--- src/rtl/ultrasonic_ranger.sv ---
// HC-SR04 style ranger: periodic trigger, echo width in us,
// and a debounced near-target presence flag.
module ultrasonic_ranger #(
  parameter int US_DIV     = 50,
  parameter int TRIG_US    = 10,
  parameter int TIMEOUT_US = 30000,
  parameter int PERIOD_US  = 65000,
  parameter int NEAR_US    = 1160,
  parameter int CONFIRM    = 3
) (
  input  logic        clock,
  input  logic        reset_n,
  input  logic        enable,
  input  logic        echo,
  output logic        trigger,
  output logic        detect,
  output logic [15:0] echo_us,
  output logic        meas_valid,
  output logic        timeout
);
  localparam int PSW = $clog2(US_DIV + 1);
  localparam int PCW = $clog2(PERIOD_US + 1);
  localparam int CFW = $clog2(CONFIRM + 1);

  typedef enum logic [2:0] {
    IDLE, TRIG, WAIT_RISE, MEASURE, HOLDOFF
  } state_t;

  state_t state, state_n;

  logic [PSW-1:0] presc;
  logic [PCW-1:0] pcnt;
  logic [15:0]    scnt;
  logic [CFW-1:0] hcnt, mcnt, hcnt_n, mcnt_n;
  logic           echo_q, echo_s, echo_d;
  logic           tick, rise, fall;
  logic           wait_to, meas_to, done, hit, miss;

  assign tick = presc == PSW'(US_DIV - 1);
  assign rise = echo_s & ~echo_d;
  assign fall = ~echo_s & echo_d;

  assign hcnt_n = (hcnt == CFW'(CONFIRM)) ? hcnt
                                          : hcnt + CFW'(1);
  assign mcnt_n = (mcnt == CFW'(CONFIRM)) ? mcnt
                                          : mcnt + CFW'(1);

  always_ff @(posedge clock or negedge reset_n) begin
    if (!reset_n) state <= IDLE;
    else          state <= state_n;
  end

  // scnt is shared: trigger width, rise wait, echo width
  always_comb begin
    state_n = state;
    wait_to = 1'b0;
    meas_to = 1'b0;
    done    = 1'b0;
    hit     = 1'b0;
    miss    = 1'b0;
    if (!enable) begin
      state_n = IDLE;
    end else begin
      unique case (state)
        IDLE: state_n = TRIG;
        TRIG: begin
          if (tick && scnt == 16'(TRIG_US - 1))
            state_n = WAIT_RISE;
        end
        WAIT_RISE: begin
          if (rise) begin
            state_n = MEASURE;
          end else if (tick &&
                       scnt == 16'(TIMEOUT_US - 1)) begin
            state_n = HOLDOFF;
            wait_to = 1'b1;
            miss    = 1'b1;
          end
        end
        MEASURE: begin
          if (fall) begin
            state_n = HOLDOFF;
            done    = 1'b1;
            hit     = scnt < 16'(NEAR_US);
            miss    = !(scnt < 16'(NEAR_US));
          end else if (tick &&
                       scnt == 16'(TIMEOUT_US - 1)) begin
            state_n = HOLDOFF;
            meas_to = 1'b1;
            miss    = 1'b1;
          end
        end
        HOLDOFF: begin
          if (tick && pcnt >= PCW'(PERIOD_US - 1))
            state_n = IDLE;
        end
        default: state_n = IDLE;
      endcase
    end
  end

  always_ff @(posedge clock or negedge reset_n) begin
    if (!reset_n) begin
      echo_q     <= 1'b0;
      echo_s     <= 1'b0;
      echo_d     <= 1'b0;
      presc      <= '0;
      pcnt       <= '0;
      scnt       <= '0;
      hcnt       <= '0;
      mcnt       <= '0;
      trigger    <= 1'b0;
      detect     <= 1'b0;
      echo_us    <= '0;
      meas_valid <= 1'b0;
      timeout    <= 1'b0;
    end else begin
      echo_q     <= echo;
      echo_s     <= echo_q;
      echo_d     <= echo_s;
      meas_valid <= 1'b0;
      timeout    <= 1'b0;
      if (!enable) begin
        presc   <= '0;
        pcnt    <= '0;
        scnt    <= '0;
        hcnt    <= '0;
        mcnt    <= '0;
        trigger <= 1'b0;
        detect  <= 1'b0;
      end else begin
        trigger <= state_n == TRIG;
        if (state == IDLE || tick) presc <= '0;
        else                       presc <= presc + PSW'(1);
        if (state == IDLE)
          pcnt <= '0;
        else if (tick && pcnt != PCW'(PERIOD_US))
          pcnt <= pcnt + PCW'(1);
        if (state_n != state)
          scnt <= '0;
        else if (tick && (state == TRIG ||
                          state == WAIT_RISE ||
                          (state == MEASURE && echo_s)))
          scnt <= scnt + 16'd1;
        if (wait_to) timeout <= 1'b1;
        if (done) begin
          echo_us    <= scnt;
          meas_valid <= 1'b1;
        end
        if (meas_to) begin
          echo_us    <= 16'(TIMEOUT_US);
          meas_valid <= 1'b1;
          timeout    <= 1'b1;
        end
        unique case (1'b1)
          hit: begin
            hcnt <= hcnt_n;
            mcnt <= '0;
            if (hcnt_n == CFW'(CONFIRM)) detect <= 1'b1;
          end
          miss: begin
            mcnt <= mcnt_n;
            hcnt <= '0;
            if (mcnt_n == CFW'(CONFIRM)) detect <= 1'b0;
          end
          default: ;
        endcase
      end
    end
  end
endmodule

--- config.mk ---
export PLATFORM = asap7
export DESIGN_NAME = ultrasonic_ranger
export DESIGN_NICKNAME = d
export VERILOG_FILES = /design/src/rtl/ultrasonic_ranger.sv
export SDC_FILE = /design/constraint.sdc
export NUM_CORES = 1
export LEC_CHECK = 0
export BUFFER_PORTS_ARGS = -buffer_cell BUFx2_ASAP7_75t_R
export CAP_MARGIN = 10
export CORE_ASPECT_RATIO = 0.7
export CORE_UTILIZATION = 55
export CORNER = BC
export CTS_CLUSTER_DIAMETER = 25
export DETAILED_ROUTE_END_ITERATION = 7
export GPL_TIMING_DRIVEN = 0
export MAX_ROUTING_LAYER = M5
export PLACE_DENSITY = 0.78
export SYNTH_ARGS = -nofsm -noshare
export SYNTH_HDL_FRONTEND = slang
export SYNTH_SLANG_ARGS = --single-unit
--- constraint.sdc ---
# times in ps, capacitances in fF
create_clock -name clock -period 279 [get_ports clock]
set_input_delay 41.85 -clock clock [delete_from_list [all_inputs] [get_ports clock]]
set_output_delay 41.85 -clock clock [all_outputs]
set_load 1 [all_outputs]
==> metrics, run 1 <==
vias in the first global route 3,387; max cap viols 0; core area ~95 um2; Hold Path Origin echo; nature of the critical path startpoint flip-flop; area grow syn2layout 17.3%; pre-CTS setup slack -10.1 ps; commonest cells in the netlist DFFASRHQNx1 (68), INVx1 (38), NAND2x1 (25), AND2x2 (24), AND3x1 (24); die height just over 10 um; M4 usage 0.0238; Slowest cell on crit path DFFASRHQNx1; DP Wirelength between 600 and 700 um; Setup TNS 0 ps; All-Layer GR Usage 0.111; CP max stage delay between 50 and 60 ps; PortBufs 22; sequential area share after synthesis 0.481; row count 30; Reg2Reg Depth 6; fraction of layout cells with a size suffix above 1 0.303; Hold EP echo_q$_DFF_PN0_; yosys synthesis warning count 1; Post-Syn Area 53.6 um2; most numerous cell in the Yosys netlist DFFASRHQNx1; CTS tree done; Worst Skew between 3 and 4 ps; # clock sinks slightly below 70; worst-skew pair later-pin latency 46 ps; fillcell total 501; R2R setup slack 5 ps; drt first-iter violations 123; RSZ-0062 raised after global routing false; first-pass GRT wire length around 1.5 mm; Final Core Density 0.659; worst endpoint required time just over 300 ps; Slew Viols, Final 0; fmax 3650 MHz; 1st-pass router iterations 4; DR DRC count 0; vias per cell 6.93; Setup crit end kind flip-flop; cell taking the most area after synthesis DFFASRHQNx1; H-tree depth 3; Overflow after GRT 0; drt total wl 947 um; final worst-path cycle share 0.981; Slew headroom 0.248; clock buffer depth 2; GR peak layer M2; Hold Vio Cnt, Final 0; #FFs+latches synth 68; worst vdd ir roughly 2400 uV; Synth Area per Inst 0.151 um2; measured slew at the worst slew-check pin 241 ps; DIE WIDTH ~14 um; Leak 33.2 nW; GR Util M3 0.169; top-area cell type share of the netlist area 0.481; ant diodes 0; r2r startpoint pcnt[0]$_DFFE_PN0P_; CP Data Arrival Time about 300 ps; synth top area cells DFFASRHQNx1 (48%), NAND2x1 (4.1%), AND2x2 (3.9%); cell mode on critical path OR5x1; endpoints failing setup 0; Period minus WS final 274 ps; Crit Path Max Fanout 6; Initial Util 0.562; Nets 472; worst flop-to-flop path endpoint pcnt[13]$_DFFE_PN0P_; gpl congestion 0.563; Hold Crit Depth 2; CP cell instances OR3x1, OR5x1, OR4x1, OR5x1, XOR2x2, AND2x2; Routed Antenna Nets 0; crit path kind flip-flop to flip-flop; PnR worst setup slack 5.30 ps; status complete, no violations; Ports 24; Synth cell types 33; M2 Track Usage GR 0.200; Top FF cell, synth DFFASRHQNx1; # resized after CTS 0; power after layout 0.570 mW; pin count of the biggest net entering global routing 69; PD cells 9060 nW/um2; Die ar. 142 um2; Reg clk slew, reported paths 17 ps; wire per inst 1.78 um; Num CTS Buffers 9; worst hold path class primary input to flip-flop; total number of vias 3,689; Synth Instances roughly 360; ys async rst share 1.00; Root Buffer BUFx4
## per-stage QoR
stage	area [um2]	std cells	hold WS [ps]
final	62.9	532	5.38
after global routing	62.9	532	3.87
after CTS	62.2	524	4.80
after detailed placement	59.9	504	31.8
after global placement	59.9	504	31.8
after floorplan	56.5	422	24.9
## cell usage in the layout (no fill, tap or decap), types with 14 or more instances in the layout
master	count
AND3x1	24
AND2x2	24
INVx1	38
BUFx3	14
TIEHIx1	68
DFFASRHQNx1	68
NAND2x1	25
BUFx2	40
OR3x1	19
OR4x1	15
## critical path: cells and delay by family (launching register included)
kind	cells	cell delay, ps
flops	1	51
simple gates	5	179
xor+xnor	1	29
## where the power goes
group	internal [mW]	total, mW	switching (mW)
clock	0.166	0.291	0.126
combinational	0.0117	0.0415	0.0297
sequential	0.234	0.237	0.00307
## layer usage
| layer | wire length, um | up-vias |
|---|---|---|
| M2 | 367 | 2043 |
| M6 | 0 | 0 |
| M7 | 0 | - |
| M3 | 450 | 241 |
| M1 | - | 1375 |
| M5 | 26 | 0 |
| M4 | 102 | 30 |
## flip-flops by register name (all words and copies together), names as in the netlist, 2 cells and up
name,count
presc,6
scnt,16
state,3
mcnt,2
echo_us,16
pcnt,16
hcnt,2
## layout make-up
cell class,instances,area [um2],area share
Sequential cell,68,25.8,0.410
Inverter,38,1.66,0.0264
Timing Repair Buffer,35,2.73,0.0434
Multi-Input combinational cell,230,24.7,0.393
Clock buffer,15,1.88,0.0299
Tap cell,60,1.75,0.0278
Buffer,18,1.41,0.0225
Tie cell,68,2.97,0.0473
## repair_timing
| item | CTS | global route |
|---|---|---|
| endpoints found under the setup margin | 19 | 5 |
| setup buffers | 4 | 8 |
| hold buffers | 1 | 0 |
| pin swaps | 0 | 1 |
| hold endpoints to repair | 1 | 0 |
## cell families after synthesis
kind of cell / count (synthesis) / share of synthesized area
simple gates: 159 / 0.289
other cells: 1 / 0.000816
flops: 68 / 0.481
buf+inv: 56 / 0.0574
xor+xnor: 12 / 0.0359
compound gates: 59 / 0.136
## how the worst max path moves through the flow
stage / startpoint / end / slack [ps]
after global placement: scnt[0]$_DFFE_PN0P_ / scnt[14]$_DFFE_PN0P_ / -7
after global routing: pcnt[0]$_DFFE_PN0P_ / pcnt[13]$_DFFE_PN0P_ / 0.7
after detailed placement: scnt[0]$_DFFE_PN0P_ / scnt[14]$_DFFE_PN0P_ / -10
after CTS: pcnt[0]$_DFFE_PN0P_ / pcnt[13]$_DFFE_PN0P_ / 2
after floorplan: scnt[0]$_DFFE_PN0P_ / scnt[10]$_DFFE_PN0P_ / 9
final: pcnt[0]$_DFFE_PN0P_ / pcnt[13]$_DFFE_PN0P_ / 5
Power figures use the tool's default switching activity.
==> inputs of run 2 (changes only) <==
--- a/config.mk
+++ b/config.mk
@@ -15,6 +15,7 @@
 export GPL_TIMING_DRIVEN = 0
 export MAX_ROUTING_LAYER = M5
 export PLACE_DENSITY = 0.78
+export SETUP_SLACK_MARGIN = 30.0
 export SYNTH_ARGS = -nofsm -noshare
 export SYNTH_HDL_FRONTEND = slang
 export SYNTH_SLANG_ARGS = --single-unit
==> run 2 against run 1 <==
Clock skew fell by 0.40 ps. Clock power shrank 2%. Total power shrank 0.92%. Sequential share of layout area is 1.1 points lower. Critical path depth up 2. Sequential cell count is the same. Largest cell class unchanged. Combinational power is 6.5% higher. Critical endpoint is now scnt[3]$_DFFE_PN0P_. Global-route usage barely moved. Cell area is 2.7% higher. Register-to-register slack better by 20 ps.
==> metrics, run 2 (same netlist as run 1, synthesis figures left out) <==
status complete, no violations (unchanged); area post-placement 60.3 um2 (was 59.9 um2); H-tree depth 3 (unchanged); gpl congestion 0.589 (was 0.563); fmax 3940 MHz (was 3650 MHz); CP Data Arrival Time 296 ps (was 306 ps); r2r startpoint scnt[1]$_DFFE_PN0P_ (was pcnt[0]$_DFFE_PN0P_); core area 95.4 um2 (unchanged); vias in the first global route 3,249 (was 3,387); DR WL M4 83 um (was 102 um); power after layout 0.565 mW (was 0.570 mW); Highest Signal Layer M5 (unchanged); DP Wirelength 648 um (was 664 um); Sw Share 0.274 (was 0.278); Num CTS Buffers 9 (unchanged); total number of vias 3,648 (was 3,689); Reg clk slew, reported paths 15 ps (was 17 ps); worst hold path class primary input to flip-flop (unchanged); clock buffer depth 2 (unchanged); 1st-pass router iterations 4 (unchanged); Nets 484 (was 472); die height 10.3 um (unchanged); drt first-iter violations 81 (was 123); drt total wl 940 um (was 947 um); commonest cells after routing, fill and taps aside DFFASRHQNx1 (68), TIEHIx1 (68), BUFx2 (39) (was DFFASRHQNx1 (68), TIEHIx1 (68), BUFx2 (40)); PD cells 8740 nW/um2 (was 9060 nW/um2); placed instance count 504 (unchanged); crit path kind flip-flop to flip-flop (unchanged); nature of the critical path startpoint flip-flop (unchanged); PortBufs 22 (unchanged); clock network power share 0.503 (was 0.511); Routed Antenna Nets 0 (unchanged); wire per inst 1.72 um (was 1.78 um); Final Core Density 0.677 (was 0.659); worst vdd ir 2090 uV (was 2410 uV); Logic pwr share 0.078 (was 0.073); Overflow after GRT 0 (unchanged); Non-Filler Instances 545 (was 532); CTS tree done (unchanged); Worst Skew 3.02 ps (was 3.43 ps); Hold EP echo_q$_DFF_PN0_ (unchanged); Ports 24 (unchanged); RSZ-0062 raised after global routing true (was false); Flop pwr share 0.419 (was 0.416); Initial Util 0.562 (unchanged); Period minus WS final 254 ps (was 274 ps); Hold Vio Cnt, Final 0 (unchanged); Internal 0.410 mW (was 0.412 mW); Hold Path Origin echo (unchanged); # clock sinks 68 (unchanged); final worst-path cycle share 0.909 (was 0.981); worst endpoint required time 322 ps (was 312 ps); R2R setup slack 25 ps (was 5 ps); DIE WIDTH 13.8 um (unchanged); pin count of the biggest net entering global routing 69 (unchanged); endpoints failing setup 0 (unchanged); row count 30 (unchanged); worst-skew pair later-pin latency 46 ps (about the same); Die ar. 142 um2 (unchanged); vias per cell 6.69 (was 6.93); first-pass GRT wire length 1.54 mm (about the same); area grow syn2layout 20.5% (was 17.3%); Hold Crit Depth 2 (unchanged); hold_ws 6.32 ps (was 5.38 ps); Reg2Reg Depth 8 (was 6); Slew headroom 0.282 (was 0.248); worst flop-to-flop path endpoint scnt[3]$_DFFE_PN0P_ (was pcnt[13]$_DFFE_PN0P_); max cap viols 0 (unchanged); Crit Path Max Fanout 6 (unchanged); fraction of layout cells with a size suffix above 1 0.328 (was 0.303); Slew Viols, Final 0 (unchanged); measured slew at the worst slew-check pin 230 ps (was 241 ps); Top Registers echo_us (16), pcnt (16), scnt (16) (unchanged); cell area after layout 64.6 um2 (was 62.9 um2); Root Buffer BUFx4 (unchanged); Leak 36.0 nW (was 33.2 nW); net switching power figure 0.155 mW (was 0.158 mW); Setup crit end kind flip-flop (unchanged); All-Layer GR Usage 0.111 (about the same); DR DRC count 0 (unchanged); ant diodes 0 (unchanged); M3 WL 439 um (was 450 um); wire length on M2 394 um (was 367 um)
## run 2: cell count changes in the layout (fill, tap and decap cells not counted), moves of 3 or more
cell and delta:
BUFx6f +3, AND2x2 -6, AND2x4 +6, BUFx3 +11
## run 2: worst max-delay path, cell delays in order (launching register included)
cell,delay [ps]
DFFASRHQNx1,46
OR4x1,32
OR5x1,33
OR5x1,33
BUFx3,18
OA211x2,24
OA221x2,30
BUFx6f,18
AND2x4,14
## run 2: per-layer routing
layer  track usage  vias up
M6               -        0
M7               -        -
M2           0.206     2048
M3           0.158      176
M1               -     1400
M5          0.0255        0
M4          0.0285       24
## run 2: power by group through the flow
stage                     clock [mW]  combinational (mW)  sequential, mW
final                          0.284              0.0442           0.237
after detailed placement           0              0.0406           0.243
after CTS                      0.287              0.0438           0.237
after global placement             0              0.0402           0.243
after floorplan                    0              0.0293           0.243
after global routing           0.298              0.0470           0.237
## run 2: layout make-up
class / instances / area (um2)
Fill cell: 517 / 30.8
Sequential cell: 68 / 25.8
Buffer: 18 / 1.57
Clock buffer: 16 / 1.90
Tap cell: 60 / 1.75
Multi-Input combinational cell: 230 / 25.1
Inverter: 38 / 1.66
Tie cell: 68 / 2.97
Timing Repair Buffer: 47 / 3.82
## run 2: worst max path at each step
stage,to,from,slack (ps)
final,scnt[3]$_DFFE_PN0P_,scnt[1]$_DFFE_PN0P_,25
after global routing,scnt[3]$_DFFE_PN0P_,scnt[1]$_DFFE_PN0P_,22
after CTS,scnt[3]$_DFFE_PN0P_,scnt[0]$_DFFE_PN0P_,29
after detailed placement,scnt[3]$_DFFE_PN0P_,scnt[0]$_DFFE_PN0P_,-8
after global placement,scnt[3]$_DFFE_PN0P_,scnt[0]$_DFFE_PN0P_,-7
after floorplan,scnt[15]$_DFFE_PN0P_,scnt[0]$_DFFE_PN0P_,10
## run 2: metrics by stage
step                      setup TNS (ps)  setup slack [ps]
after CTS                              0              29.3
after global routing                   0              21.9
after global placement             -61.4             -6.91
final                                  0              25.3
after detailed placement           -69.8             -7.56
after floorplan                        0              9.97
## run 2: timing repair
item / CTS / global route
pin swaps: 6 / 4
setup buffers: 20 / 2
hold buffers: 1 / 0
gates cloned: 1 / 1
resized for setup: 6 / 1
hold endpoints to repair: 1 / 0
setup endpoints to repair: 40 / 24
==> inputs of run 3 (changes only) <==
--- a/config.mk
+++ b/config.mk
@@ -5,6 +5,7 @@
 export SDC_FILE = /design/constraint.sdc
 export NUM_CORES = 1
 export LEC_CHECK = 0
+export ABC_AREA = 1
 export BUFFER_PORTS_ARGS = -buffer_cell BUFx2_ASAP7_75t_R
 export CAP_MARGIN = 10
 export CORE_ASPECT_RATIO = 0.7
@@ -15,6 +16,7 @@
 export GPL_TIMING_DRIVEN = 0
 export MAX_ROUTING_LAYER = M5
 export PLACE_DENSITY = 0.78
+export RECOVER_POWER = 100
 export SETUP_SLACK_MARGIN = 30.0
 export SYNTH_ARGS = -nofsm -noshare
 export SYNTH_HDL_FRONTEND = slang
==> run 3 against run 2 <==
Combinational power grew 10%. Sequential power shrank 10%. Critical path depth grew 5. Sequential share of layout area shrank 4.5 points. Utilization shrank 0.16 points. Clock-buffer cell count shrank 1. Via count grew 15%. Setup slack lost 6.5 ps. Worst hold slack lost 1.0 ps. Critical endpoint is now scnt[15]$_DFFE_PN0P_. Largest cell class is now multi-input combinational cells. Largest power group unchanged. Highest routed layer unchanged.
==> metrics, run 3 <==
Hold Vio Cnt, Final 0 (unchanged); commonest cells in the netlist INVx1 (74), DFFASRHQNx1 (68), NOR2x1 (50), NAND2x1 (40), AO21x1 (28) (was DFFASRHQNx1 (68), INVx1 (38), NAND2x1 (25), AND2x2 (24), AND3x1 (24)); 1st-pass router iterations 4 (unchanged); hold_ws 5.29 ps (was 6.32 ps); Highest Signal Layer M5 (unchanged); core area 108 um2 (was 95.4 um2); fmax 3840 MHz (was 3940 MHz); PD cells 7640 nW/um2 (was 8740 nW/um2); fraction of layout cells with a size suffix above 1 0.291 (was 0.328); final worst-path cycle share 0.933 (was 0.909); synth top area cells DFFASRHQNx1 (43%), NOR2x1 (7.3%), NAND2x1 (5.8%) (was DFFASRHQNx1 (48%), NAND2x1 (4.1%), AND2x2 (3.9%)); Top FF cell, synth DFFASRHQNx1 (unchanged); Setup crit end kind flip-flop (unchanged); vias in the first global route 3,740 (was 3,249); Worst Skew 2.88 ps (was 3.02 ps); area grow syn2layout 20.9% (was 20.5%); CTS tree done (unchanged); M3 WL 515 um (was 439 um); most numerous cell in the Yosys netlist INVx1 (was DFFASRHQNx1); # clock sinks 68 (unchanged); Slew headroom 0.294 (was 0.282); pre-CTS setup slack -6.51 ps (was -7.56 ps); vias per cell 6.43 (was 6.69); PortBufs 23 (was 22); DR WL M4 144 um (was 83 um); DP Wirelength 760 um (was 648 um); endpoints failing setup 0 (unchanged); Synth cell types 35 (was 33); Period minus WS final 260 ps (was 254 ps); Num CTS Buffers 9 (unchanged); CP Data Arrival Time 292 ps (was 296 ps); Top Registers echo_us (16), pcnt (16), scnt (16) (unchanged); status complete, no violations (unchanged); gpl congestion 0.616 (was 0.589); sequential area share after synthesis 0.428 (was 0.481); wire per inst 1.72 um (about the same); worst endpoint required time 311 ps (was 322 ps); Reg clk slew, reported paths 15 ps (about the same); cell taking the most area after synthesis DFFASRHQNx1 (unchanged); Die ar. 156 um2 (was 142 um2); commonest cells after routing, fill and taps aside INVx1 (73), DFFASRHQNx1 (68), TIEHIx1 (68) (was DFFASRHQNx1 (68), TIEHIx1 (68), BUFx2 (39)); row count 32 (was 30); worst-skew pair later-pin latency 46 ps (about the same); yosys synthesis warning count 1 (unchanged); PnR worst setup slack 18.8 ps (was 25.3 ps); Initial Util 0.559 (was 0.562); total number of vias 4,183 (was 3,648); Routed Antenna Nets 0 (unchanged); top-area cell type share of the netlist area 0.428 (was 0.481); RSZ-0062 raised after global routing true (unchanged); DIE WIDTH 14.5 um (was 13.8 um); H-tree depth 3 (unchanged); power after layout 0.557 mW (was 0.565 mW); ant diodes 0 (unchanged); worst hold path class primary input to flip-flop (unchanged); commonest non-fill, non-tap cell in the layout INVx1; drt total wl 1.12 mm (was 940 um); ys async rst share 1.00 (unchanged); wire length on M2 438 um (was 394 um); DR DRC count 0 (unchanged); first-pass GRT wire length 1.78 mm (was 1.54 mm); die height 10.8 um (was 10.3 um); Synth Instances 433 (was 355); Final Core Density 0.676 (was 0.677); pin count of the biggest net entering global routing 69 (unchanged); Leak 40.8 nW (was 36.0 nW); drt first-iter violations 97 (was 81); Post-Syn Area 60.3 um2 (was 53.6 um2); All-Layer GR Usage 0.117 (was 0.111); max cap viols 0 (unchanged); Nets 587 (was 484); nature of the critical path startpoint flip-flop (unchanged); Root Buffer BUFx4 (unchanged); crit path kind flip-flop to flip-flop (unchanged); worst vdd ir 3350 uV (was 2090 uV); Slew Viols, Final 0 (unchanged); Ports 24 (unchanged); #FFs+latches synth 68 (unchanged); measured slew at the worst slew-check pin 226 ps (was 230 ps); Overflow after GRT 0 (unchanged); Crit Path Max Fanout 5 (was 6); clock buffer depth 2 (unchanged); Synth Area per Inst 0.139 um2 (was 0.151 um2)
==> run 3: routing by layer <==
metal	up-vias	global-route usage
M5	0	0.0211
M1	1597	-
M7	-	-
M2	2303	0.232
M4	22	0.0287
M6	0	-
M3	261	0.160
==> run 3: power breakdown <==
part	switching [mW]	internal, mW	total (mW)
logic	0.0362	0.0125	0.0488
clock network	0.125	0.169	0.295
registers	0.00145	0.212	0.213
==> run 3: area by class of cell <==
type / instances / area, um2
Buffer: 10 / 1.25
Tie cell: 68 / 2.97
Sequential cell: 68 / 25.8
Multi-Input combinational cell: 277 / 29.6
Tap cell: 64 / 1.87
Inverter: 77 / 3.47
Timing Repair Buffer: 72 / 5.95
Clock buffer: 15 / 1.92
Fill cell: 530 / 34.9
==> run 3: per-stage QoR <==
stage               instance area (um2)  std cells  TNS [ps]
finish                             72.8        651         0
global route                       72.8        651         0
CTS                                72.0        636         0
detailed placement                 66.7        587     -56.9
global placement                   66.7        587     -1.80
floorplan                          63.2        500         0
==> run 3: path summary, 6_finish.rpt <==
path	slack, ps	cells past startpoint	from	endpoint
min in group asynchronous	40	1	reset_n	echo_us[13]$_DFFE_PN0P_
setup reg to reg	19	13	presc[0]$_DFF_PN0_	scnt[15]$_DFFE_PN0P_
setup / recovery	19	13	presc[0]$_DFF_PN0_	scnt[15]$_DFFE_PN0P_
hold reg to reg	31	1	echo_q$_DFF_PN0_	echo_s$_DFF_PN0_
max in group asynchronous	191	1	reset_n	presc[0]$_DFF_PN0_
hold / removal	5	2	echo	echo_q$_DFF_PN0_
==> run 3: repair_timing <==
action,CTS,global route
pin swaps,6,6
setup endpoints to repair,23,20
hold buffers,1,0
gates resized for setup,7,6
cloned,1,0
hold endpoints to repair,1,0
setup buffers,32,15
==> run 3: logic make-up after synthesis <==
group,share of synthesized area
AND/OR/NAND/NOR,0.329
buffers and inverters,0.0765
AO/OA/AOI/OAI,0.137
flip-flops,0.428
XOR/XNOR,0.0293
other,0.000726
==> run 3: worst max-delay path: stages (launching register included) <==
cell and delay, ps:
DFFASRHQNx1 44, INVx1 9, NAND2x1 10, NOR2x1 9, NAND2x1 22, BUFx2 25, BUFx3 15, NOR3x1 13
AOI21x1 12, OAI21x1 11, XOR2x2 28, NAND2x2 13, BUFx6f 21, NOR3x1 9
